File: src/rtl/fd_skid_reg.sv
// Elastic fetch/decode pipeline register: two-entry valid/ready buffer with a
// registered IN_READY, flush with NOP insertion and a saturating bubble counter.
module fd_skid_reg #(
    parameter int              XLEN      = 32,
    parameter logic [XLEN-1:0] NOP_INSTR = 32'h00000013,
    parameter int              CNT_W     = 16
) (
    input  logic             CLK,
    input  logic             RST,
    input  logic             FLUSH,
    input  logic             IN_VALID,
    output logic             IN_READY,
    input  logic [XLEN-1:0]  INSTR_F,
    input  logic [XLEN-1:0]  PC_F,
    input  logic [XLEN-1:0]  PCPLUS4_F,
    output logic             OUT_VALID,
    input  logic             OUT_READY,
    output logic [XLEN-1:0]  INSTR_D,
    output logic [XLEN-1:0]  PC_D,
    output logic [XLEN-1:0]  PCPLUS4_D,
    input  logic             CNT_CLR,
    output logic [CNT_W-1:0] BUBBLE_CNT
);

    typedef enum logic [1:0] {
        EMPTY = 2'd0,
        ONE   = 2'd1,
        TWO   = 2'd2
    } state_t;

    typedef struct packed {
        logic [XLEN-1:0] instr;
        logic [XLEN-1:0] pc;
        logic [XLEN-1:0] pcplus4;
    } entry_t;

    localparam entry_t          NOP_ENTRY = {NOP_INSTR, {XLEN{1'b0}}, {XLEN{1'b0}}};
    localparam logic [CNT_W-1:0] CNT_ONE  = {{(CNT_W-1){1'b0}}, 1'b1};
    localparam logic [CNT_W-1:0] CNT_MAX  = {CNT_W{1'b1}};

    state_t           state_q, state_d;
    entry_t           main_q, main_d;
    entry_t           skid_q, skid_d;
    entry_t           in_entry;
    logic             in_fire, out_fire;
    logic [CNT_W-1:0] cnt_q;

    // Handshake flags come straight off the state register, so OUT_READY
    // never reaches IN_READY combinationally.
    assign IN_READY  = (state_q != TWO);
    assign OUT_VALID = (state_q != EMPTY);
    assign in_fire   = IN_VALID & IN_READY;
    assign out_fire  = OUT_VALID & OUT_READY;
    assign in_entry  = '{instr: INSTR_F, pc: PC_F, pcplus4: PCPLUS4_F};

    assign INSTR_D    = main_q.instr;
    assign PC_D       = main_q.pc;
    assign PCPLUS4_D  = main_q.pcplus4;
    assign BUBBLE_CNT = cnt_q;

    always_comb begin
        // NOTE: every output of this block gets a default first, so no path
        // through the case can leave a value unassigned and infer a latch.
        state_d = state_q;
        main_d  = main_q;
        skid_d  = skid_q;
        if (FLUSH) begin
            state_d = EMPTY;
            main_d  = NOP_ENTRY;
            skid_d  = NOP_ENTRY;
        end else begin
            unique case (state_q)
                EMPTY: begin
                    if (in_fire) begin
                        state_d = ONE;
                        main_d  = in_entry;
                    end
                end
                ONE: begin
                    if (in_fire && out_fire) begin
                        main_d = in_entry;
                    end else if (in_fire) begin
                        state_d = TWO;
                        skid_d  = in_entry;
                    end else if (out_fire) begin
                        state_d = EMPTY;
                        main_d  = NOP_ENTRY;
                    end
                end
                TWO: begin
                    if (out_fire) begin
                        state_d = ONE;
                        main_d  = skid_q;
                        skid_d  = NOP_ENTRY;
                    end
                end
                default: begin
                    state_d = EMPTY;
                    main_d  = NOP_ENTRY;
                    skid_d  = NOP_ENTRY;
                end
            endcase
        end
    end

    // NOTE: the data entries are reset too, because the outputs are driven
    // directly from the main entry and must read as a NOP while empty.
    always_ff @(posedge CLK or negedge RST) begin
        if (!RST) begin
            state_q <= EMPTY;
            main_q  <= NOP_ENTRY;
            skid_q  <= NOP_ENTRY;
        end else begin
            state_q <= state_d;
            main_q  <= main_d;
            skid_q  <= skid_d;
        end
    end

    // Bubble counter ignores FLUSH; a clear wins over the increment.
    always_ff @(posedge CLK or negedge RST) begin
        if (!RST) begin
            cnt_q <= '0;
        end else if (CNT_CLR) begin
            cnt_q <= '0;
        end else if ((state_q == EMPTY) && (cnt_q != CNT_MAX)) begin
            cnt_q <= cnt_q + CNT_ONE;
        end
    end

endmodule

File: config.mk
export PLATFORM = asap7
export DESIGN_NAME = fd_skid_reg
export DESIGN_NICKNAME = d
export VERILOG_FILES = /design/src/rtl/fd_skid_reg.sv
export SDC_FILE = /design/constraint.sdc
export NUM_CORES = 1
export LEC_CHECK = 0
export BUFFER_PORTS_ARGS = -buffer_cell BUFx2_ASAP7_75t_R
export CORE_UTILIZATION = 51
export CORNER = TC
export DETAILED_ROUTE_END_ITERATION = 10
export GPL_TIMING_DRIVEN = 0
export PLACE_DENSITY = 0.89
export SYNTH_ARGS = -nofsm -noshare
export SYNTH_HDL_FRONTEND = slang
export SYNTH_SLANG_ARGS = --single-unit
File: constraint.sdc
# times in ps, capacitances in fF
create_clock -name CLK -period 282 [get_ports CLK]
set_input_delay 14.1 -clock CLK [delete_from_list [all_inputs] [get_ports CLK]]
set_output_delay 14.1 -clock CLK [all_outputs]
set_load 2 [all_outputs]
; After elaboration in Yosys (flattened, before gate mapping)
; Cells that the tools add are included.
; Widths: inputs -> output; s select.
[word_totals]
out_inout_bits = 114
register_bits = 210
input_bits = 102
[op_classes]
muxes = 19
eq_ne = 12
n_bitwise = 2
addsub = 1
n_reduce_logical = 8
[op_table]
columns = operator, n
row1 = $mux 96, 8
row2 = $pmux 96 s3, 2
row3 = $mux 16, 2
row4 = $add 16x1->16 const B, 1
row5 = $ne 16x16->1 const B, 1
row6 = $mux 2, 6
row7 = $ne 3x3->1 const B, 4
row8 = $ne 4x4->1 const B, 3
row9 = $reduce_and 4->1, 3
row10 = $pmux 2 s3, 1
row11 = $ne 2x2->1 const B, 2
row12 = $reduce_bool 2->1, 2
row13 = $and 1x1->1, 2
row14 = $eq 2x1->1 const B, 1
row15 = $eq 2x2->1 const B, 1
row16 = $logic_and 1x1->1, 2
row17 = $logic_not 2->1, 1

; Logic depth before layout (Yosys ltp)
; Gate-level depths: netlist of the first run.
[logic_depth]
word_depth = 7
depth_mapped = 9

; Worst setup path before layout of the first run
; OpenSTA, ideal clock, no wires.
[synth_timing]
kind = reg-to-reg
start = reg cnt_q[9], in the netlist BUBBLE_CNT[9]
end = reg cnt_q[8], in the netlist BUBBLE_CNT[8]
stages_incl_launch_ff = 6
setup_time_ps = 18.8
t_required_ps = 263.2
synth_period_minus_slack_ps = 273.6
arrival_ps = 254.8
n_path_buf = 0
slack_ps = 8.4
cell_sequence = DFFASRHQNx1 -> OR4x2 -> OA211x2 -> NAND2x1 -> XNOR2x2 -> AND2x2
[synth_between]
elab_chain_len = 3
[synth_rtl]
columns = item, line_no
row1 = "start, declared", 46  ; logic [CNT_W-1:0] cnt_q;
row2 = "start signal, assigned", 127  ; cnt_q <= cnt_q + CNT_ONE;
row3 = $ne 16x16->1, 126  ; end else if ((state_q == EMPTY) && (cnt_q != CNT_MAX)) begin
row4 = $logic_and 1x1->1, 126
row5 = $reduce_bool 2->1 (no source line), n/a
; Every way passes these cells.
; A chain may end at the register's enable or synchronous reset.

; Worst setup path in the final report of the first run
[layout_timing]
start = reg state_q[0]
end = reg main_q (netlist bit INSTR_D[12])
[layout_between]
elab_chain_len = 6
elab_cells_between_ends = 16
classes_between = 7 x eq/ne / 3 x mux / 2 x bitwise / 4 x reduce/logical
[layout_rtl]
columns = item, line_no
row1 = "start, declared", 41  ; state_t state_q, state_d;
row2 = "start signal, assigned", 114  ; state_q <= state_d;
row3 = $ne 2x2->1 or $reduce_bool 2->1 (tied branches), "50, 51"
row4 = $and 1x1->1 (on tied branches), "52, 53"
row5 = $logic_and 1x1->1, 80  ; if (in_fire && out_fire) begin
row6 = $mux 96, 80
row7 = $pmux 96 s3, 72  ; unique case (state_q)
row8 = $mux 96, 67  ; if (FLUSH) begin
row9 = "end signal, assigned", 115  ; main_q <= main_d;
row10 = "end, declared", 42  ; entry_t main_q, main_d;
; Several ways; a longest one is shown, not always the timed one.

==> metrics.yaml, run 1 <==
critical_path:
  crit_chain: "BUFx6f -> NAND2x1 -> OA211x2 -> AOI21x1 -> NAND2x2 -> BUFx2 -> OAI22x1"
  crit_fanout: 10
  crit_path_end_kind: "register"
  cpPeakStageDelay_ps: 59
  cp_slowest_cell: "DFFASRHQNx1"
  cp_top_family: "compound AO/OA/AOI/OAI gates"
  critical_path_class: "register to register"
  cp-start-kind: "register"
  critPathBufInv: 2
  cp_data_required_time_ps: 353
  cp.arrival_ps: 358
floorplan:
  coreArea_sq_um: 285
  initial_core_util: 0.522
  die_h_um: 19.1
  die_w_um: 19.1
  ios: 216
  row_count: 62
  die-area_sq_um: 364
synthesis:
  synth_cell_type_count: 34
  syn_area_per_cell_sq_um: 0.155
  ys_seq_area_frac: 0.535
  synthCells: 962
  ys_warn_count: 1
  synth_area_leaders: "DFFASRHQNx1 54%, AOI22x1 9.1%, OAI22x1 9.1%"
  synth_top_area_frac: 0.535
  synth_area_sq_um: 149
  yosys.area.top_type: "DFFASRHQNx1"
  synth-seq-cells: 210
cts:
  htreeDepth: 1
  cts_tree: "built"
  cts_root_buffer: "BUFx4"
  clock-sinks: 210
  cts_buffer_depth: 3
  clkTransAtPathRegs_ps: 17
  cts_made_buffers: 26
  clk_latency_ps: 98
placement:
  dpl_cell_area_sq_um: 178
  post-dp-hpwl_mm: 2.46
  gp_congestion: 0.550
  dp_cells: 1512
  portBuffers: 215
power:
  irDropWorstVdd_uv: 4480
  leakage_uw: 0.161
  power_density_nw_per_um2: 9240
hold_path:
  hp-class: "primary input to register"
layout:
  diodes: 0
  final_cells: 1979
  nFillCells: 1050
  design_area_sq_um: 218
  drive_gt1_frac: 0.435
  fin_nets: 1938
  syn2layout_area_growth_pct: 46.8
grt:
  busiest_layer: "M3"
  grt_pass1_wl_mm: 6.47
  grt_usage: 0.137
  grt_use_m2: 0.285
  first_global_vias: 12300
  grt.overflow.total: 0
  grtUsagem3: 0.310
  grt_max_degree: 77
  use_m4: 0.0318
detailed_routing:
  drt-initial-drc-count: 354
  wl_mm: 4.56
  viasPerCell: 6.92
  postRouteAntennaNets: 0
  wire_per_inst_um: 2.30
  drc: 0
  via_count: 13700
  drt_pass1_iterations: 4
sta:
  fin_worst_skew_ps: 8.89
  timing.final.ws_setup_ps: -5.07
  max_freq_mhz: 3480
  fin_crit_sh: 1.02
  period_minus_slack_ps: 287
  tightest_slew_ps: 146
  slew_violations: 0
  hold_viol: 0
  fin_setup_tns_ps: -14.0
  setup_viol_count_final: 6
  rsz0062_at_grt: "true"
  relSlewSlack: 0.544
outcome:
  status: "complete, but fails checks"
  failed_checks: "setup timing"
job:
  maxCapViolations: 0
[timing repair]
action | CTS | global route
pin swaps | 2 | 2
hold endpoints to repair | 351 | 135
gates cloned | 0 | 1
hold buffers | 314 | 90
endpoints found under the setup margin | 124 | 170
setup buffers | 6 | 12
[flip-flops by register name, indices dropped and copies added, names as in the netlist]
register	count
skid_q	96
PCPLUS4_D	32
state_q	2
INSTR_D	32
PC_D	32
BUBBLE_CNT	16
[cell usage in the layout, fill, tap and decap left out, drive strengths merged, types with 8 or more instances in the layout]
master     synthesis  routed
INV              216     216
BUF               75     758
DFFASRHQN        210     210
OAI22             93      93
TIEHI              1     210
AND3             101     101
AND2              16      16
AOI22             93      93
AO21              98      98
OR3                8       8
[path summary, 6_finish.rpt]
path | start | endpoint | slack [ps] | cells after the start
setup reg to reg | state_q[0] | INSTR_D[12] | -5 | 7
hold reg to reg | PC_D[10] | PC_D[10] | 57 | 1
setup / recovery | state_q[0] | INSTR_D[12] | -5 | 7
hold / removal | FLUSH | PCPLUS4_D[29] | 5 | 5
max in group asynchronous | RST | skid_q[68] | 188 | 6
min in group asynchronous | RST | INSTR_D[23] | 14 | 6
[power by group]
part / leakage [uW] / switching, uW / total, uW / internal (uW)
clock: 0.00995 / 330 / 820 / 490
combinational: 0.120 / 295 / 538 / 242
sequential: 0.0314 / 36.9 / 660 / 623
total: 0.161 / 662 / 2020 / 1360
[worst reg2reg max path, stage by stage, from the launching register on]
cell and delay [ps]:
DFFASRHQNx1 59, BUFx6f 24, NAND2x1 12, OA211x2 38, AOI21x1 23, NAND2x2 24, BUFx2 50, OAI22x1 29
[area by class of cell]
class	count	area [sq um]	area share
inverters	216	9.51	0.0435
clock buffers	46	7.30	0.0334
well taps	124	3.62	0.0166
tie cells	210	9.19	0.0421
flip-flops and latches	210	79.6	0.364
plain buffers	73	7.71	0.0353
multi-input cells	460	53.4	0.244
clock inverters	1	0.321	0.00147
repair buffers	639	47.8	0.219
[Yosys cell counts]
cell type / count
INVx1: 216
DFFASRHQNx1: 210
AND3x1: 101
AO21x1: 98
AOI22x1: 93
OAI22x1: 93
BUFx2: 54
AND2x2: 16
BUFx3: 15
OR3x1: 8
XNOR2x2: 7
OA211x2: 6
OA21x2: 6
OAI21x1: 5
BUFx12f: 4
AO221x1: 3
NAND2x1: 3
NOR2x1: 3
OA22x2: 3
AOI21x1: 2
NOR3x1: 2
OR2x2: 2
AND4x1: 1
AND5x1: 1
AO22x1: 1
AO31x2: 1
AOI211x1: 1
BUFx10: 1
BUFx6f: 1
NAND3x1: 1
OR4x1: 1
OR4x2: 1
OR5x1: 1
TIEHIx1: 1
[through the flow]
stage                      util  setup slack, ps  hold slack [ps]  power (uW)
after floorplan               -             8.44            -12.6         945
after global placement    0.622             -270             35.5        1070
after detailed placement  0.626            -18.0             29.9        1080
after CTS                 0.738           0.0662            -41.5        1960
after global routing      0.767            -9.79             1.15        2070
final                     0.767            -5.07             5.40        2020
[per-layer routing]
metal	part of all wire	wire length, um
M3	0.54	2460
M4	0.13	614
M5	0.048	217
M2	0.28	1270
M6	0	0
M7	0	0
[cell families (layout without fill, tap and decap cells)]
kind of cell / after synthesis / count (layout) / share of synthesized area
and+or+nand+nor: 141 / 141 / 0.0852
xor gates and xnor gates: 7 / 7 / 0.00755
other: 1 / 210 / 0.000294
DFF: 210 / 210 / 0.535
AOI/OAI and AO/OA: 312 / 312 / 0.264
buffers and inverters: 291 / 975 / 0.108
Power figures use the tool's default switching activity.
==> run 2, diff against run 1 <==
--- a/config.mk
+++ b/config.mk
@@ -5,12 +5,13 @@
 export SDC_FILE = /design/constraint.sdc
 export NUM_CORES = 1
 export LEC_CHECK = 0
+export ABC_AREA = 1
 export BUFFER_PORTS_ARGS = -buffer_cell BUFx2_ASAP7_75t_R
 export CORE_UTILIZATION = 51
 export CORNER = TC
 export DETAILED_ROUTE_END_ITERATION = 10
 export GPL_TIMING_DRIVEN = 0
-export PLACE_DENSITY = 0.89
+export PLACE_DENSITY = 0.88
 export SYNTH_ARGS = -nofsm -noshare
 export SYNTH_HDL_FRONTEND = slang
 export SYNTH_SLANG_ARGS = --single-unit
==> run 2 against run 1 <==
Sequential cell count stayed put. Combinational power is 150% higher. First-iteration DRC count is 1.4% higher. The flow still finishes with violations (setup timing). Clock-buffer cell count is 1 lower. Global-route usage is 0.93 points higher.
==> metrics.yaml, run 2 <==
outcome:
  status: "complete, but fails checks"
  failed_checks: "setup timing"
detailed_routing:
  postRouteAntennaNets: 0
  wl_mm: 5.78
  wire_per_inst_um: 2.40
  dr_wl_m4_um: 675
  wl_m2_mm: 1.72
  via_count: 17000
  drt-initial-drc-count: 359
  drt_pass1_iterations: 4
  drc: 0
  viasPerCell: 7.03
  route.m3.wl_mm: 3.16
critical_path:
  cp_data_required_time_ps: 358
  cpPeakStageDelay_ps: 79
  critPathLaunch: "state_q[0]"
  crit_chain: "BUFx3 -> NAND2x2 -> NOR2x1 -> AOI21x1 -> INVx3 -> BUFx12f -> BUFx12f -> OA21x2 -> NOR2x2"
  cp_slowest_cell: "DFFASRHQNx1"
  cp.arrival_ps: 386
  reg2reg_depth: 9
  critical_path_class: "register to register"
  crit_path_end_kind: "register"
  crit_top_cell: "BUFx12f"
  cp-start-kind: "register"
  r2r_start: "state_q[0]"
  crit_fanout: 10
floorplan:
  initial_core_util: 0.513
  ios: 216
  coreArea_sq_um: 369
  die-area_sq_um: 452
  die_h_um: 21.3
  row_count: 71
  die_w_um: 21.3
grt:
  grt_pass1_wl_mm: 8.60
  grt_max_degree: 75
  grt_usage: 0.147
  grt.overflow.total: 0
  first_global_vias: 16000
sta:
  setup_viol_count_final: 189
  tightest_slew_ps: 166
  period_minus_slack_ps: 310
  fin_setup_tns_ps: -3206
  relSlewSlack: 0.483
  slew_violations: 0
  hold_viol: 0
  holdWs_ps: 5.58
  timing.final.ws_setup_ps: -28.4
  fin_crit_sh: 1.10
  rsz0062_at_grt: "true"
  fin_worst_skew_ps: 6.81
  max_freq_mhz: 3220
layout:
  top_register: "skid_q"
  final_common_cell: "BUFx2"
  syn2layout_area_growth_pct: 44.1
  fin_nets: 2355
  layout_common_cells: "673 x BUFx2, 210 x DFFASRHQNx1, 210 x TIEHIx1"
  largest_register_ffs: 96
  drive_gt1_frac: 0.464
  diodes: 0
  nFillCells: 1279
power:
  power_frac_clock: 0.248
  swShare: 0.383
  combPwrFrac: 0.421
  power_density_nw_per_um2: 11500
  irDropWorstVdd_uv: 4010
  p_sw_uw: 1200
  leakage_uw: 0.212
  pwr-share-seq: 0.331
  finalPower_uw: 3130
  power.internal_uw: 1930
synthesis:
  synth_cell_type_count: 26
  synthFlopType: "DFFASRHQNx1"
  async_reset_ff_frac: 1.00
  synth_area_sq_um: 189
  ys_warn_count: 1
  synth_compound_area_frac: 0.259
  synth_area_leaders: "DFFASRHQNx1 42%, NOR2x1 9.3%, AOI211x1 8.8%"
  synth_most_common_cell: "DFFASRHQNx1"
  yosys.area.top_type: "DFFASRHQNx1"
  synth-seq-cells: 210
  synth_top_area_frac: 0.421
  synth_comb_area_leader: "compound AO/OA/AOI/OAI gates"
  ys_seq_area_frac: 0.421
  synth-simple-area-share: 0.233
  ys_top_cells_by_count: "210 x DFFASRHQNx1, 201 x NOR2x1, 140 x NAND2x1"
  synthCells: 1355
  synth_xor_area_frac: 0.00424
  synth_fa_ha_area_frac: 0
  syn_area_per_cell_sq_um: 0.140
cts:
  clock-sinks: 210
  cts_root_buffer: "BUFx4"
  cts_made_buffers: 26
  cts_buffer_depth: 3
  clkTransAtPathRegs_ps: 16
  htreeDepth: 1
  cts_tree: "built"
  clk_latency_ps: 99
hold_path:
  hp-class: "primary input to register"
  holdPathStages: 7
  hold_start: "INSTR_F[4]"
job:
  maxCapViolations: 0
placement:
  pre_cts_ws_ps: -76.7
  post-dp-hpwl_mm: 3.15
  gp_congestion: 0.569
  portBuffers: 213
## run 2: changes by cell type in the layout (fill, tap and decap cells not counted), sizes merged, moves of 90 or more
cell / delta
AND3: -93
NAND2: +141
AOI22: -93
OA21: +92
OAI22: -93
AOI211: +94
AOI21: +105
NOR2: +222
OR3: +90
## run 2: what timing repair did
item                                    4_1_cts  5_1_grt
endpoints found under the hold margin       338        2
pin swaps                                    12        5
setup buffers                                18        7
hold buffers                                401        2
endpoints found under the setup margin      205      205
gates cloned                                 19        5
## run 2: cell families after synthesis
group / count (synthesis)
AO/OA/AOI/OAI: 409
XOR/XNOR: 5
buffers and inverters: 246
AND/OR/NAND/NOR: 484
other: 1
flip-flops: 210
## run 2: power groups by stage
stage / clock [uW] / sequential (uW) / combinational, uW
after global routing: 802 / 1040 / 1360
after global placement: 0 / 1020 / 994
after floorplan: 0 / 1000 / 784
final: 775 / 1040 / 1320
after CTS: 765 / 1020 / 1250
after detailed placement: 0 / 1020 / 1010
## run 2: layer usage
| metal | part of all wire | up-vias | track usage |
|---|---|---|---|
| M1 | - | 6033 | - |
| M5 | 0.039 | 2 | 0.0373 |
| M7 | 0 | - | 0.000248 |
| M6 | 0 | 0 | 0.000414 |
| M2 | 0.30 | 9143 | 0.313 |
| M3 | 0.55 | 1549 | 0.333 |
| M4 | 0.12 | 229 | 0.0263 |
## run 2: final cells by class
class	count	area (sq um)	share of cell area
well taps	142	4.14	0.0152
inverters	131	5.80	0.0213
flip-flops and latches	210	79.6	0.292
repair inverters	1	0.117	0.000428
multi-input cells	898	99.2	0.364
repair buffers	663	53.4	0.196
tie cells	210	9.19	0.0337
clock buffers	45	6.78	0.0249
plain buffers	112	14.3	0.0525
## run 2: path summary, 6_finish.rpt
kind,slack (ps),to
min,6,skid_q[68]
max reg2reg,-28,skid_q[73]
min in group asynchronous,12,INSTR_D[11]
max,-28,skid_q[73]
min reg2reg,67,BUBBLE_CNT[1]
max in group asynchronous,101,BUBBLE_CNT[1]
## run 2: critical path: cells and delay by family (launching register included)
kind | cells | cell delay [ps]
compound gates | 2 | 54
simple gates | 3 | 42
buf+inv | 4 | 103
flops | 1 | 79
## run 2: stage by stage
stage / instances / instance area (sq um) / utilization
6_report: 2412 / 273 / 0.740
5_1_grt: 2412 / 273 / 0.740
4_1_cts: 2402 / 269 / 0.729
3_5_place_dp: 1921 / 220 / 0.596
3_3_place_gp: 1919 / 219 / 0.594
2_1_floorplan: 1564 / 199 / -
==> run 3, diff against run 2 <==
--- a/config.mk
+++ b/config.mk
@@ -7,11 +7,11 @@
 export LEC_CHECK = 0
 export ABC_AREA = 1
 export BUFFER_PORTS_ARGS = -buffer_cell BUFx2_ASAP7_75t_R
-export CORE_UTILIZATION = 51
+export CORE_UTILIZATION = 53
 export CORNER = TC
 export DETAILED_ROUTE_END_ITERATION = 10
 export GPL_TIMING_DRIVEN = 0
-export PLACE_DENSITY = 0.88
+export PLACE_DENSITY = 0.9
 export SYNTH_ARGS = -nofsm -noshare
 export SYNTH_HDL_FRONTEND = slang
 export SYNTH_SLANG_ARGS = --single-unit
==> run 3 against run 2 <==
The flow still finishes with violations (setup timing). Setup slack improved by 14 ps. Maximum frequency is 4.9% higher. Cell count shrank 0.37%. Non-clock buffer count decreased by 7. Global-route usage fell by 0.071 points. Design area is 2.2% lower. Sequential cell count unchanged. Sequential share of layout area increased by 0.66 points. Critical path type unchanged. Largest cell class unchanged.
==> metrics.yaml, run 3 (synthesized netlist as in run 2, its figures left out) <==
placement:
  gp_congestion: 0.555
  dpl_cell_area_sq_um: 220
  dp_cells: 1917
  post-dp-hpwl_mm: 3.11
  portBuffers: 213
power:
  finalPower_uw: 3060
  irDropWorstVdd_uv: 4090
  power_density_nw_per_um2: 11500
  leakage_uw: 0.204
layout:
  layout_common_cells: "660 x BUFx2, 210 x DFFASRHQNx1, 210 x TIEHIx1"
  largest_register_ffs: 96
  top_register: "skid_q"
  fin_nets: 2348
  diodes: 0
  design_area_sq_um: 266
  syn2layout_area_growth_pct: 40.9
  drive_gt1_frac: 0.435
  final_cells: 2403
  final_common_cell: "BUFx2"
sta:
  slew_violations: 0
  holdWs_ps: 3.89
  period_minus_slack_ps: 296
  hold_viol: 0
  setup_viol_count_final: 104
  fin_crit_sh: 1.05
  rsz0062_at_grt: "true"
  relSlewSlack: 0.517
  tightest_slew_ps: 155
  max_freq_mhz: 3380
  fin_worst_skew_ps: 8.22
  timing.final.ws_setup_ps: -14.0
critical_path:
  critical_path_class: "register to register"
  crit_path_end_kind: "register"
  reg2reg_depth: 7
  r2r_end: "INSTR_D[30]"
  crit_top_cell: "BUFx2"
  r2r_setup_slack_ps: -14
  cp.arrival_ps: 377
  r2r_start: "state_q[1]"
  crit_fanout: 10
  cp_data_required_time_ps: 363
  critPathLaunch: "state_q[1]"
  crit_chain: "BUFx6f -> OA21x2 -> BUFx2 -> BUFx2 -> NAND2x1 -> AOI21x1 -> AO21x1"
  cpPeakStageDelay_ps: 64
  cp_slowest_cell: "DFFASRHQNx1"
  cp-endpoint: "INSTR_D[30]"
  cp-start-kind: "register"
detailed_routing:
  wl_mm: 5.68
  viasPerCell: 7.04
  drc: 0
  via_count: 16900
  drt-initial-drc-count: 326
  postRouteAntennaNets: 0
  drt_pass1_iterations: 4
  wire_per_inst_um: 2.36
cts:
  clkTransAtPathRegs_ps: 16
  cts_buffer_depth: 3
  cts_root_buffer: "BUFx4"
  cts_tree: "built"
  cts_made_buffers: 26
  clock-sinks: 210
  htreeDepth: 1
  clk_latency_ps: 100
hold_path:
  hp-class: "primary input to register"
grt:
  grt.overflow.total: 0
  grt_usage: 0.146
  use_m4: 0.0378
  first_global_vias: 15700
  grt_max_degree: 76
  grt_use_m2: 0.303
  busiest_layer: "M3"
  grt_pass1_wl_mm: 8.25
  grtUsagem3: 0.331
floorplan:
  row_count: 69
  die-area_sq_um: 436
  initial_core_util: 0.539
  die_h_um: 20.9
  ios: 216
  coreArea_sq_um: 351
  die_w_um: 20.9
outcome:
  status: "complete, but fails checks"
  failed_checks: "setup timing"
job:
  maxCapViolations: 0
## run 3: power by group
group	switching [uW]	internal [uW]	total, uW
Clock	339	449	788
Sequential	125	894	1020
Combinational	701	556	1260
## run 3: area by class of cell
cell class	instances	area (sq um)
well taps	138	4.02
repair buffers	656	51.2
multi-input cells	898	95.5
clock inverters	3	0.219
fillers	1277	84.6
tie cells	210	9.19
inverters	131	5.86
plain buffers	112	14.2
flip-flops and latches	210	79.6
repair inverters	1	0.102
clock buffers	44	6.71
## run 3: worst max-delay path, delay by kind of cell, from the launching register on
| kind | cells | cell delay (ps) |
|---|---|---|
| and+or+nand+nor | 1 | 17 |
| buffers and inverters | 3 | 123 |
| DFF | 1 | 64 |
| AOI/OAI and AO/OA | 3 | 66 |
## run 3: stage by stage
step | worst slack (ps) | utilization | setup TNS (ps)
2_1_floorplan | -28.8 | - | -2010
3_3_place_gp | -270 | 0.623 | -31197
3_5_place_dp | -77.8 | 0.625 | -9225
4_1_cts | -2.67 | 0.741 | -26.1
5_1_grt | -17.3 | 0.759 | -1085
6_report | -14.0 | 0.759 | -445
## run 3: worst min-delay path by stage
stage,end,from,cells after the start
after floorplan,INSTR_D[0],RST,0
after global placement,skid_q[14],PCPLUS4_F[14],3
after CTS,state_q[1],IN_VALID,4
after detailed placement,INSTR_D[17],RST,1
final,skid_q[63],FLUSH,6
after global routing,BUBBLE_CNT[8],CNT_CLR,7
## run 3: what timing repair did
item,CTS,global route
pin swaps,10,13
hold endpoints to repair,303,10
setup buffers,19,9
hold buffers,398,8
endpoints found under the setup margin,205,196
cloned,4,9
## run 3: routing by layer
metal | part of all wire | up-vias | wire, um
M1 | - | 6021 | -
M2 | 0.28 | 8971 | 1580
M3 | 0.54 | 1666 | 3050
M4 | 0.14 | 249 | 775
M5 | 0.048 | 0 | 271
M6 | 0 | 0 | 0
M7 | 0 | - | 0
